===== config.mk =====
export PLATFORM = ihp-sg13g2
export DESIGN_NAME = demux_decode
export DESIGN_NICKNAME = d
export VERILOG_FILES = /design/src/rtl/demux_decode.sv
export SDC_FILE = /design/constraint.sdc
export NUM_CORES = 1
export LEC_CHECK = 0
export ABC_AREA = 1
export BUFFER_PORTS_ARGS = -buffer_cell sg13g2_buf_2
export CAP_MARGIN = 20
export CORE_MARGIN = 17
export CORE_UTILIZATION = 50
export CTS_BUF_LIST = sg13g2_buf_4 sg13g2_buf_8 sg13g2_buf_16
export DETAILED_ROUTE_END_ITERATION = 10
export PLACE_DENSITY = 0.75
export SYNTH_ARGS = -nofsm -noshare
export SYNTH_HDL_FRONTEND = slang
export SYNTH_SLANG_ARGS = --single-unit

===== constraint.sdc =====
create_clock -name clk -period 6 [get_ports clk]
set_input_delay 1.2 -clock clk [delete_from_list [all_inputs] [get_ports clk]]
set_output_delay 1.2 -clock clk [all_outputs]
set_load 0.005 [all_outputs]

===== src/rtl/demux_decode.sv =====
// demux_decode: registered 1-to-N valid/ready demultiplexer with a one-entry holding register per lane.
// Ports:
//   clk, rst     clock and asynchronous active-high reset
//   in_valid     input word valid
//   in_ready     input can accept (combinational, independent of in_valid)
//   in_sel       destination lane index; out-of-range words are dropped
//   in_data      input word
//   out_valid    per-lane valid, bit i = lane i
//   out_ready    per-lane ready from the consumer
//   out_data     per-lane held word (unpacked array), qualify with out_valid
//   occupancy    registered count of FULL lanes
//   sel_err      one-cycle pulse after an accepted out-of-range in_sel
// Optional (DEMUX_DECODE_STATS_EN): lane_count per-lane accept counters, drop_count dropped-word counter.
module demux_decode #(
    parameter int DATA_W = 8,
    parameter int NUM_LANES = 8,
    parameter int SEL_W = 3
) (
    input  logic                             clk,
    input  logic                             rst,
    input  logic                             in_valid,
    output logic                             in_ready,
    input  logic [SEL_W-1:0]                 in_sel,
    input  logic [DATA_W-1:0]                in_data,
    output logic [NUM_LANES-1:0]             out_valid,
    input  logic [NUM_LANES-1:0]             out_ready,
    output logic [DATA_W-1:0]                out_data [0:NUM_LANES-1],
    output logic [$clog2(NUM_LANES+1)-1:0]   occupancy,
    output logic                             sel_err
`ifdef DEMUX_DECODE_STATS_EN
    ,
    output logic [15:0]                      lane_count [0:NUM_LANES-1],
    output logic [15:0]                      drop_count
`endif
);
    localparam int OCC_W = $clog2(NUM_LANES+1);
    // One extra bit so NUM_LANES itself is representable when it equals 2**SEL_W.
    localparam logic [SEL_W:0] LANES = (SEL_W+1)'(NUM_LANES);
    logic                 sel_ok;
    logic                 drop;
    logic [NUM_LANES-1:0] hit;
    logic [NUM_LANES-1:0] load;
    logic [NUM_LANES-1:0] next_valid;
    logic [OCC_W-1:0]     next_occ;
    always_comb begin
        sel_ok = {1'b0, in_sel} < LANES;
        hit = '0;
        for (int i = 0; i < NUM_LANES; i++) hit[i] = in_sel == SEL_W'(i);
        // A full lane is still ready when it drains this edge, so refill has no bubble.
        in_ready = sel_ok ? |(hit & (~out_valid | out_ready)) : 1'b1;
        load = (in_valid && in_ready) ? hit : '0;
        drop = in_valid && !sel_ok;
        next_valid = (out_valid & ~out_ready) | load;
        next_occ = '0;
        for (int i = 0; i < NUM_LANES; i++) next_occ = next_occ + OCC_W'(next_valid[i]);
    end
    always_ff @(posedge clk or posedge rst) begin
        if (rst) begin
            out_valid <= '0;
            occupancy <= '0;
            sel_err <= 1'b0;
            for (int i = 0; i < NUM_LANES; i++) out_data[i] <= '0;
        end else begin
            out_valid <= next_valid;
            occupancy <= next_occ;
            sel_err <= drop;
            for (int i = 0; i < NUM_LANES; i++) if (load[i]) out_data[i] <= in_data;
        end
    end
`ifdef DEMUX_DECODE_STATS_EN
    always_ff @(posedge clk or posedge rst) begin
        if (rst) begin
            drop_count <= '0;
            for (int i = 0; i < NUM_LANES; i++) lane_count[i] <= '0;
        end else begin
            if (drop) drop_count <= drop_count + 16'd1;
            for (int i = 0; i < NUM_LANES; i++) if (load[i]) lane_count[i] <= lane_count[i] + 16'd1;
        end
    end
`endif
endmodule


; Word level (Yosys, flattened, before mapping)
; Cells that the tools add are included.
[op_classes]
eq_ne = 7
muxes = 1
add_sub_neg = 7
n_bitwise = 6
reduce_logical = 3
[op_table]
columns = operator, count
row1 = $add A4 B1 Y4, 4
row2 = $and A8 B8 Y8, 2
row3 = $not A8 Y8, 2
row4 = $or A8 B8 Y8, 2
row5 = $eq A3 B3 Y1 const B, 4
row6 = $mux W8, 1
row7 = $reduce_or A8 Y1, 1
row8 = $eq A3 B2 Y1 const B, 2
row9 = $add A3 B1 Y4, 1
row10 = $add A2 B1 Y3, 1
row11 = $eq A3 B1 Y1 const B, 1
row12 = $logic_not A3 Y1, 1
row13 = $add A1 B1 Y2, 1
row14 = $logic_and A1 B1 Y1, 1
[word_totals]
inputBits = 22
out_inout_bits = 78
word_cells = 34
ff_bits = 76

; Depth between registers and ports, before layout
; Gate-level depths: netlist of run 1.
[depth]
word_depth = 14
mapped_depth = 27
mapped_depth_nobuf = 25

; Worst setup path before layout of run 1
; Ideal clock, no wire load.
[synth_timing]
kind = input -> output
startpoint = input port in_sel[1]
endpoint = output port in_ready
path_buffers = 1
required_time_ns = 4.800
arrival_ns = 1.611
slack_ns = 3.189
stages = 8
cell_sequence = buf_16 > inv_8 > nand3_1 > nor2b_2 > inv_1 > nand2_2 > nor2_2 > nand2_2
[synth_between]
elab_chain_cells = 3
word_cells_on_any_way = 10
classes_between = eq/ne (7) / bitwise (1) / reduce/logical (2)
[synth_lines]
columns = item, line
row1 = from (decl), 23  ; input logic [SEL_W-1:0] in_sel,
row2 = $eq A3 B1 Y1 (tied with other cells), 48  ; for (int i = 0; i < NUM_LANES; i++) hit[i] = in_sel == SEL_W'(i);
row3 = $and A8 B8 Y8 (*), 50  ; in_ready = sel_ok ? |(hit & (~out_valid | out_ready)) : 1'b1;
row4 = $reduce_or A8 Y1 (*), 50
row5 = to (decl), 22  ; output logic in_ready,
; Mark *: on every way between the ends. The rest lies on a longest branch, timed or not.

; Worst setup path after layout of run 1
; Ends and elaborated chain as after synthesis.

==> results of run 1 <==
-- power by group through the flow --
| stage | clock (µW) | combinational [µW] | sequential [µW] |
|---|---|---|---|
| floorplan | 0 | 83.8 | 877 |
| global placement | 0 | 198 | 881 |
| detailed placement | 0 | 209 | 879 |
| CTS | 580 | 210 | 875 |
| global route | 602 | 230 | 884 |
| finish | 574 | 205 | 874 |
-- worst reg2reg max path, stage delays in order, from the launching register on --
cell and delay (ps):
dfrbpq_1 180, nand2_1 120, nor2b_1 110, nor2_1 70, nand2_1 60, nor2_1 110
nor2_2 60, nand2_2 80, nand2_1 130, inv_1 70, nand3_1 110, nand3_1 80
nand2_1 110, nand2_2 70, nand3_1 110, a21oi_2 100, xnor2_1 170, nand3_1 120
nand2_1 60
-- through the flow --
step,std cells,utilization,worst slack [ps]
after detailed placement,477,0.6065,2717
after global routing,498,0.6717,2692
final,498,0.6717,2791
after CTS,498,0.6717,2785
after global placement,477,0.6065,2848
after floorplan,362,-,3189
-- final cells by class --
type	count	share of cell area
sequential	76	0.4743
tie	1	0.0009246
multi-input combinational	239	0.2614
timing repair buffer	129	0.1419
clock buffer	17	0.09431
clock inverter	4	0.002774
inverter	32	0.02427
-- synth_stat cells --
cell | count | area, µm²
xnor2_1 | 3 | 43.55
buf_16 | 1 | 45.36
inv_8 | 1 | 18.14
a21oi_2 | 2 | 29.03
buf_1 | 9 | 65.32
buf_4 | 2 | 29.03
nor2b_1 | 8 | 72.58
nand3_1 | 19 | 172.4
nor2b_2 | 2 | 25.40
nor3_1 | 2 | 18.14
dfrbpq_1 | 76 | 3723
nor2_1 | 43 | 312.1
nor2_2 | 6 | 65.32
buf_8 | 2 | 47.17
nand2b_1 | 3 | 27.22
o21ai_1 | 33 | 299.4
inv_1 | 29 | 157.9
tielo | 1 | 7.258
inv_2 | 2 | 14.52
nand2_1 | 70 | 508.0
nand2_2 | 11 | 119.8
nor3_2 | 2 | 32.66
a21oi_1 | 33 | 299.4
nand3b_1 | 1 | 12.70
xor2_1 | 1 | 14.52
-- cells in the final DEF, fill, tap and decap left out, types with 2 or more instances in the layout --
cell type / netlist / final
inv_2: 2 / 2
nor2_1: 43 / 43
inv_1: 29 / 33
nand3_1: 19 / 19
nor2b_2: 2 / 2
buf_2: 0 / 98
nand2_2: 11 / 11
nor3_2: 2 / 2
dfrbpq_1: 76 / 76
nor3_1: 2 / 2
nor2_2: 6 / 6
nand2_1: 70 / 70
o21ai_1: 33 / 33
nor2b_1: 8 / 8
nand2b_1: 3 / 3
a21oi_2: 2 / 2
buf_1: 9 / 31
a21oi_1: 33 / 33
buf_16: 1 / 16
xnor2_1: 3 / 3
-- worst max-delay path by stage --
stage / cells after the start / to / slack (ps)
final: 9 / in_ready / 2790
after global routing: 9 / in_ready / 2690
after CTS: 9 / in_ready / 2790
after detailed placement: 22 / occupancy[2] / 2720
after global placement: 9 / in_ready / 2850
after floorplan: 8 / in_ready / 3190
-- sequential cells by signal (all words and copies together), names as in the netlist --
register and flops:
occupancy 4, out_valid 8, out_data 64
-- metal layers --
| metal | share of wire | up-vias | GRT usage |
|---|---|---|---|
| Metal4 | 0.030 | 0 | 0 |
| Metal2 | 0.54 | 1332 | 0.2259 |
| Metal5 | 0 | - | 0 |
| Metal1 | - | 1482 | - |
| Metal3 | 0.43 | 92 | 0.1328 |
-- kinds of logic (layout without fill, tap and decap cells) --
group                     Yosys count  in the layout
AOI/OAI and AO/OA                  68             68
DFF                                76             76
other                               1              1
and+or+nand+nor                   167            167
buffers and inverters              46            182
xor gates and xnor gates            4              4
==> flow_metrics.tcl, run 1 <==
set metrics [dict create \
    status "finished, violations left" \
    violations "max-fanout violations" \
    crit_top_cell "nand2_1" \
    antenna_found_initial 0 \
    holdPathStages 2 \
    drv_fanout 1 \
    nNetsFinal 518 \
    insertion_delay_ps 460 \
    syn_avg_cell_area_um2 17.02 \
    gp_congestion 0.5217 \
    tightest_slew_ps 328.7 \
    drc 0 \
    fin_skew_ps 4.606 \
    power.share.clock 0.347 \
    synth_comb_area_leader "simple AND/OR/NAND/NOR gates" \
    multi_input_area_um2 2052 \
    port_buffers 98 \
    tap_cells 0 \
    place_area_um2 7087 \
    power_switching_uw 309.6 \
    final_layout_size_suffix_gt1_frac 0.2831 \
    ys_seq_area_frac 0.6044 \
    endpoint_kind "output port" \
    grt_use_total 0.08678 \
    synthesis.area_um2 6160 \
    seqCellArea_um2 3723 \
    rsz0062_at_grt "false" \
    r2r_slack_ps 3970 \
    finalHoldViolCount 0 \
    max_stage_delay_ps 210 \
    whs_endpoint "out_data[56]" \
    grt_start_max_net_pins 17 \
    synth-simple-area-share 0.2218 \
    setup_viol 0 \
    ios 100 \
    fmax_mhz 311.6 \
    synthesis.nets 384 \
    dpl.hpwl_mm 9.906 \
    synth-xor-area-share 0.009426 \
    wl_per_cell_um 26.34 \
    syn2layout_area_growth_pct 27.42 \
    first_iter_violations 207 \
    slew_violations 0 \
    seqPwrFrac 0.529 \
    timing.hold.ws_ps 289.5 \
    path_cells "buf_2 -> buf_1 -> nand2_1 -> nor2_2 -> nand2_1 -> nand2_1 -> nor2_1 -> nand2_2 -> buf_2" \
    reg2regPathDepth 18 \
    cpMaxStageDelayCell "buf_1" \
    critPathRequiredTime_ps 4800 \
    fp.dieW_um 145.0 \
    synth_cells 362 \
    combPwrFrac 0.124 \
    fin_setup_tns_ps 0 \
    vias 2906 \
    yosys_warnings 1 \
    r2r_start "out_valid[7]" \
    cts_setup_buffers 0 \
    startpoint_type "input port" \
    r2r_end "occupancy[2]" \
    cts_tree "done" \
    worst_hold_path_type "reg -> reg" \
    crit_buf_inv 3 \
    relSlewSlack 0.8689 \
    nFillCells 549 \
    p_per_area_nw_per_um2 210.7 \
    finalPower_uw 1654 \
    initial_utilization 0.5272 \
    crit_family "simple AND/OR/NAND/NOR gates" \
    fin_crit_sh 0.5348 \
    die_h_um 145.0 \
    metal3_length_mm 5.690 \
    maxCapViolations 0 \
    overflow 0 \
    cts.path.max_buffers 2 \
    grt_pass1_wl_mm 20.13 \
    intPower_uw 1344 \
    routed_wl_mm 13.12 \
    dieArea_um2 21020 \
    rows 28 \
    swShare 0.1872 \
    synth.distinct_cells 25 \
    ant_nets 0 \
    wl_metal2_mm 7.040 \
    critPathMaxFanout 8 \
    route.metal4.wl_um 388 \
    cts-root-buf "buf_4" \
    cts_buffers 17 \
    ir_worst_vdd_mv 2.812 \
    grt_pass1_vias 2917 \
    leakagePower_uw 0.3021 \
    synth_seq_cells 76 \
    core-area_um2 11680 \
    vias_per_cell 5.835 \
    first_pass_iters 4 \
    diodes 0 \
    synth-compound-area-share 0.1019 \
    path_class "in -> out" \
    design_area_um2 7849 \
    hold_buffers 0 \
    cts_resized 0 \
    clkSinkCount 76 \
    worstSetupStartpoint "in_sel[1]" \
    synth_mux_area_frac 0 \
    cp.arrival_ps 2010 \
    clk_pin_slew_ps 30 \
    worstHoldStart "out_data[56]" \
    fin_crit_ps 3209 \
    h-tree-depth 4 \
]
Note: power is estimated with default switching activity, not from simulation.
==> run 2: changes to the inputs <==
--- a/config.mk
+++ b/config.mk
@@ -5,7 +5,7 @@
 export SDC_FILE = /design/constraint.sdc
 export NUM_CORES = 1
 export LEC_CHECK = 0
-export ABC_AREA = 1
+export ABC_AREA = 0
 export BUFFER_PORTS_ARGS = -buffer_cell sg13g2_buf_2
 export CAP_MARGIN = 20
 export CORE_MARGIN = 17
==> constraint.sdc (replaced) <==
create_clock -name clk -period 2.99 [get_ports clk]
set_input_delay 0.598 -clock clk [delete_from_list [all_inputs] [get_ports clk]]
set_output_delay 0.598 -clock clk [all_outputs]
set_load 0.005 [all_outputs]
==> flow_metrics.tcl, run 2 <==
set metrics [dict create \
    r2r_start "out_valid[3]" \
    first_iter_violations 118 \
    final_cell_mix "buf_2, dfrbpq_1, mux2_1, buf_1, buf_16" \
    final_common_cell "buf_2" \
    crit_family "compound AO/OA/AOI/OAI gates" \
    final_layout_size_suffix_gt1_frac 0.3247 \
    wl_per_cell_um 30.92 \
    nNetsFinal 405 \
    synth-compound-area-share 0.03852 \
    initial_utilization 0.5241 \
    core-area_um2 11580 \
    wl_metal2_mm 6.341 \
    synth_cells 258 \
    h-tree-depth 4 \
    clkSinkCount 76 \
    overflow 0 \
    slew_violations 0 \
    ys_seq_area_frac 0.6133 \
    synth.distinct_cells 31 \
    synth_ff_type "dfrbpq_1" \
    dieArea_um2 20790 \
    top_register "out_data" \
    startpoint_type "input port" \
    r2r_end "occupancy[1]" \
    synth-xor-area-share 0.02869 \
    drv_fanout 1 \
    critPathRequiredTime_ps 2390 \
    placed_cells 364 \
    utilization 0.6692 \
    metal3_length_mm 5.469 \
    largest_reg_flops 64 \
    drc 0 \
    rows 28 \
    vias_per_cell 6.119 \
    max_stage_delay_ps 150 \
    fin_skew_ps 4.004 \
    holdPathStages 1 \
    cpMaxStageDelayCell "buf_1" \
    critPathMaxFanout 8 \
    setup_viol 0 \
    fin_setup_tns_ps 0 \
    nFillCells 527 \
    port_buffers 98 \
    path_class "in -> out" \
    diodes 0 \
    rsz0062_at_grt "false" \
    relSlewSlack 0.7521 \
    r2r_slack_ps 1330 \
    intPower_uw 2692 \
    vias 2356 \
    gp_congestion 0.5286 \
    tightest_slew_ps 621.6 \
    instances_no_fill 385 \
    insertion_delay_ps 460 \
    yosys-top-cells-area "dfrbpq_1, mux2_1, xnor2_1" \
    die_h_um 144.2 \
    hold_buffers 0 \
    synth_seq_cells 76 \
    syn_avg_cell_area_um2 23.53 \
    leakagePower_uw 0.3039 \
    antenna_found_initial 0 \
    crit_buf_inv 3 \
    routed_wl_mm 11.91 \
    ios 100 \
    fp.dieW_um 144.2 \
    reg2regPathDepth 9 \
    synth_area_leader_cell "dfrbpq_1" \
    fin_crit_ps 2037 \
    multi_input_area_um2 2172 \
    tap_cells 0 \
    violations "max-fanout violations" \
    grt_start_max_net_pins 17 \
    yosys_warnings 1 \
    maxCapViolations 0 \
    path_cells "buf_2 -> buf_1 -> nor2_1 -> a22oi_1 -> o21ai_1 -> o21ai_1 -> o21ai_1 -> buf_2" \
    fmax_mhz 491.0 \
    status "finished, violations left" \
    cts-root-buf "buf_4" \
    clk_pin_slew_ps 30 \
    synth-simple-area-share 0.09295 \
    route.metal4.wl_um 88 \
    cts.path.max_buffers 2 \
    yosysMostFrequentCell "dfrbpq_1" \
    synth_comb_area_leader "multiplexers" \
    grt_pass1_wl_mm 18.22 \
    cts_tree "done" \
    power_switching_uw 550.8 \
    grt_pass1_vias 2519 \
    synthesis.nets 280 \
    worst_hold_path_type "reg -> reg" \
    synth_common_cells "dfrbpq_1, mux2_1, nand2_1, o21ai_1, xnor2_1" \
    synth_top_area_share 0.6133 \
    p_per_area_nw_per_um2 418.4 \
    syn2layout_area_growth_pct 27.67 \
    dpl.hpwl_mm 9.084 \
    crit_top_cell "o21ai_1" \
    cp.arrival_ps 1440 \
    seqCellArea_um2 3723 \
    seqPwrFrac 0.528 \
    first_pass_iters 4 \
    endpoint_kind "output port" \
    combPwrFrac 0.118 \
    cts_setup_buffers 0 \
    ant_nets 0 \
    cts_resized 0 \
    worstSetupStartpoint "in_sel[2]" \
    crit_end "in_ready" \
    synthesis.area_um2 6071 \
    grt_use_total 0.07949 \
    swShare 0.1698 \
    cp.depth 8 \
    cts_buffers 17 \
    synth_mux_area_frac 0.1976 \
    power.share.clock 0.354 \
    top_regs "out_data: 64 flops, out_valid: 8 flops, occupancy: 4 flops" \
    ir_worst_vdd_mv 4.049 \
    finalHoldViolCount 0 \
    fin_crit_sh 0.6811 \
]
==> run 2: cell count changes in the layout (fill, tap and decap cells not counted), moves of 7 or more <==
cell and change:
nor2_1 -35, o21ai_1 -23, mux2_1 +65, a21oi_1 -29, nand2_2 -11, inv_1 -21
buf_1 -12, nand2_1 -58, nand3_1 -17, xnor2_1 +7
==> run 2: power by group through the flow <==
stage	clock (µW)	combinational, µW	sequential [µW]
floorplan	0	171	1720
global placement	0	382	1720
detailed placement	0	389	1730
CTS	1160	391	1720
global route	1200	420	1730
finish	1150	383	1710
==> run 2: final cells by class <==
type | instances | area share
clock buffer | 17 | 0.09551
multi-input combinational | 160 | 0.2802
clock inverter | 4 | 0.002809
tie | 1 | 0.0009363
inverter | 9 | 0.006554
sequential | 76 | 0.4803
timing repair buffer | 118 | 0.1337
==> run 2: logic make-up after synthesis <==
group / Yosys count
flops: 76
xor+xnor: 12
mux: 66
other cells: 1
compound gates: 23
simple gates: 59
buf+inv: 21
==> run 2: worst register-to-register path, stage delays in order (launching register included) <==
cell and delay [ps]:
dfrbpq_1 190, nor2b_1 130, a21o_2 110, xor2_1 150, xnor2_1 160, buf_1 180
mux2_2 210, nor2_1 140, xnor2_1 140, xnor2_1 110
==> run 2: how the worst min path moves through the flow <==
stage / end / slack [ps] / from
2_1_floorplan: out_data[16] / 310 / out_data[16]
3_3_place_gp: out_data[57] / 310 / out_data[57]
3_5_place_dp: out_data[23] / 310 / out_data[23]
4_1_cts: out_data[23] / 320 / out_data[23]
5_1_grt: out_data[51] / 320 / out_data[51]
6_report: out_data[23] / 320 / out_data[23]
==> run 2: routing by layer <==
layer | track usage | part of all wire | vias up
Metal1 | - | - | 1215
Metal2 | 0.1968 | 0.53 | 1106
Metal3 | 0.1293 | 0.46 | 33
Metal4 | 0 | 0.0074 | 2
Metal5 | 0 | 0.00067 | -
==> run 2: per-stage QoR <==
stage,hold WS [ps],area (µm²),setup slack (ps),total power (µW)
2_1_floorplan,306.8,6071,863.0,1887
6_report,316.8,7751,953.4,3243
3_5_place_dp,308.8,6989,685.1,2116
3_3_place_gp,307.5,6989,744.2,2106
4_1_cts,319.2,7751,995.6,3265
5_1_grt,323.0,7751,903.5,3354
==> run 3: changes to the inputs <==
==> constraint.sdc (replaced) <==
create_clock -name clk -period 1.9 [get_ports clk]
set_input_delay 0.38 -clock clk [delete_from_list [all_inputs] [get_ports clk]]
set_output_delay 0.38 -clock clk [all_outputs]
set_load 0.005 [all_outputs]
==> flow_metrics.tcl, run 3 (synthesis gave the netlist of run 2 again) <==
set metrics [dict create \
    status "finished, violations left" \
    violations "max-fanout violations" \
    rows 28 \
    dpl.hpwl_mm 9.270 \
    fin_crit_ps 1758 \
    fmax_mhz 568.8 \
    syn2layout_area_growth_pct 28.99 \
    drc 0 \
    dp_slack_ps 7.685 \
    fin_setup_tns_ps 0 \
    fin_skew_ps 7.825 \
    wl_per_cell_um 30.91 \
    largest_reg_flops 64 \
    cts.path.max_buffers 2 \
    leakagePower_uw 0.3011 \
    ant_nets 0 \
    ir_worst_vdd_mv 7.315 \
    final_cell_mix "buf_2, dfrbpq_1, mux2_1, buf_1, buf_16" \
    overflow 0 \
    fin_crit_sh 0.9253 \
    routed_wl_mm 12.24 \
    top_register "out_data" \
    dieArea_um2 20790 \
    vias_per_cell 6.134 \
    grt_pass1_wl_mm 18.96 \
    antenna_found_initial 0 \
    first_pass_iters 4 \
    vias 2429 \
    worst_hold_path_type "in -> async" \
    slew_violations 0 \
    maxCapViolations 0 \
    core-area_um2 11580 \
    die_h_um 144.2 \
    clk_pin_slew_ps 30 \
    insertion_delay_ps 460 \
    cts_resized 0 \
    grt_use_total 0.08195 \
    grt_pass1_vias 2650 \
    cts_setup_buffers 0 \
    place_area_um2 7069 \
    path_class "reg -> out" \
    finalPower_uw 5111 \
    grt_start_max_net_pins 17 \
    gp_congestion 0.5345 \
    first_iter_violations 116 \
    cp.arrival_ps 1380 \
    cts_tree "done" \
    clkSinkCount 76 \
    critPathRequiredTime_ps 1520 \
    p_per_area_nw_per_um2 652.7 \
    hold_buffers 0 \
    critPathMaxFanout 3 \
    timing.final.ws_setup_ps 142.0 \
    design_area_um2 7831 \
    top_regs "out_data: 64 flops, out_valid: 8 flops, occupancy: 4 flops" \
    relSlewSlack 0.7213 \
    cts-root-buf "buf_4" \
    ios 100 \
    endpoint_kind "output port" \
    tightest_slew_ps 698.9 \
    final_common_cell "buf_2" \
    cts_buffers 17 \
    drv_fanout 1 \
    diodes 0 \
    tap_cells 0 \
    startpoint_type "flop" \
    rsz0062_at_grt "false" \
    initial_utilization 0.5241 \
    finalHoldViolCount 0 \
    final_layout_size_suffix_gt1_frac 0.3157 \
    setup_viol 0 \
    fp.dieW_um 144.2 \
    port_buffers 98 \
    nNetsFinal 416 \
    utilization 0.6761 \
    h-tree-depth 4 \
]
## run 3: cell types whose count changed in the layout (fill, tap and decap cells not counted)
cell	previous run	this run
buf_1	19	31
buf_2	99	98
inv_1	12	11
inv_2	1	2
## run 3: worst paths after layout
path,startpoint,to,slack [ps],depth (start not counted)
min,rst,occupancy[0],170,2
max reg2reg,out_valid[3],occupancy[1],280,9
max,out_valid[7],in_ready,140,8
min in group clk,in_data[1],out_data[57],170,2
min reg2reg,out_data[1],out_data[1],320,1
max in group asynchronous,rst,out_data[31],1190,4
## run 3: layout make-up
type                       count  area [µm²]
fill                         516        3752
sequential                    76        3723
multi-input combinational    160        2172
timing repair buffer         129        1114
clock buffer                  17       740.3
inverter                       9       52.62
clock inverter                 4       21.77
tie                            1       7.258
## run 3: worst max-delay path, stage by stage, from the launching register on
cell      delay [ps]
dfrbpq_1         190
nor2b_1          130
buf_1            110
a21oi_1           70
a22oi_1          100
nand2_1           70
o21ai_1           50
o21ai_1           90
buf_2            110
## run 3: per-stage QoR
step | hold WS, ps | instances
2_1_floorplan | 306.8 | 258
3_3_place_gp | 307.5 | 375
3_5_place_dp | 308.5 | 375
4_1_cts | 154.5 | 396
5_1_grt | 145.0 | 396
6_report | 165.9 | 396
## run 3: where the power goes
| part | switching [µW] | total [µW] | internal (µW) |
|---|---|---|---|
| logic | 239 | 607 | 368 |
| clock network | 518 | 1810 | 1290 |
| registers | 114 | 2690 | 2580 |
## run 3: metal layers
| layer | wire, µm | global-route usage | share of wire |
|---|---|---|---|
| Metal2 | 6465 | 0.2053 | 0.53 |
| Metal3 | 5611 | 0.1314 | 0.46 |
| Metal4 | 162 | 0 | 0.013 |
| Metal5 | 0 | 0 | 0 |
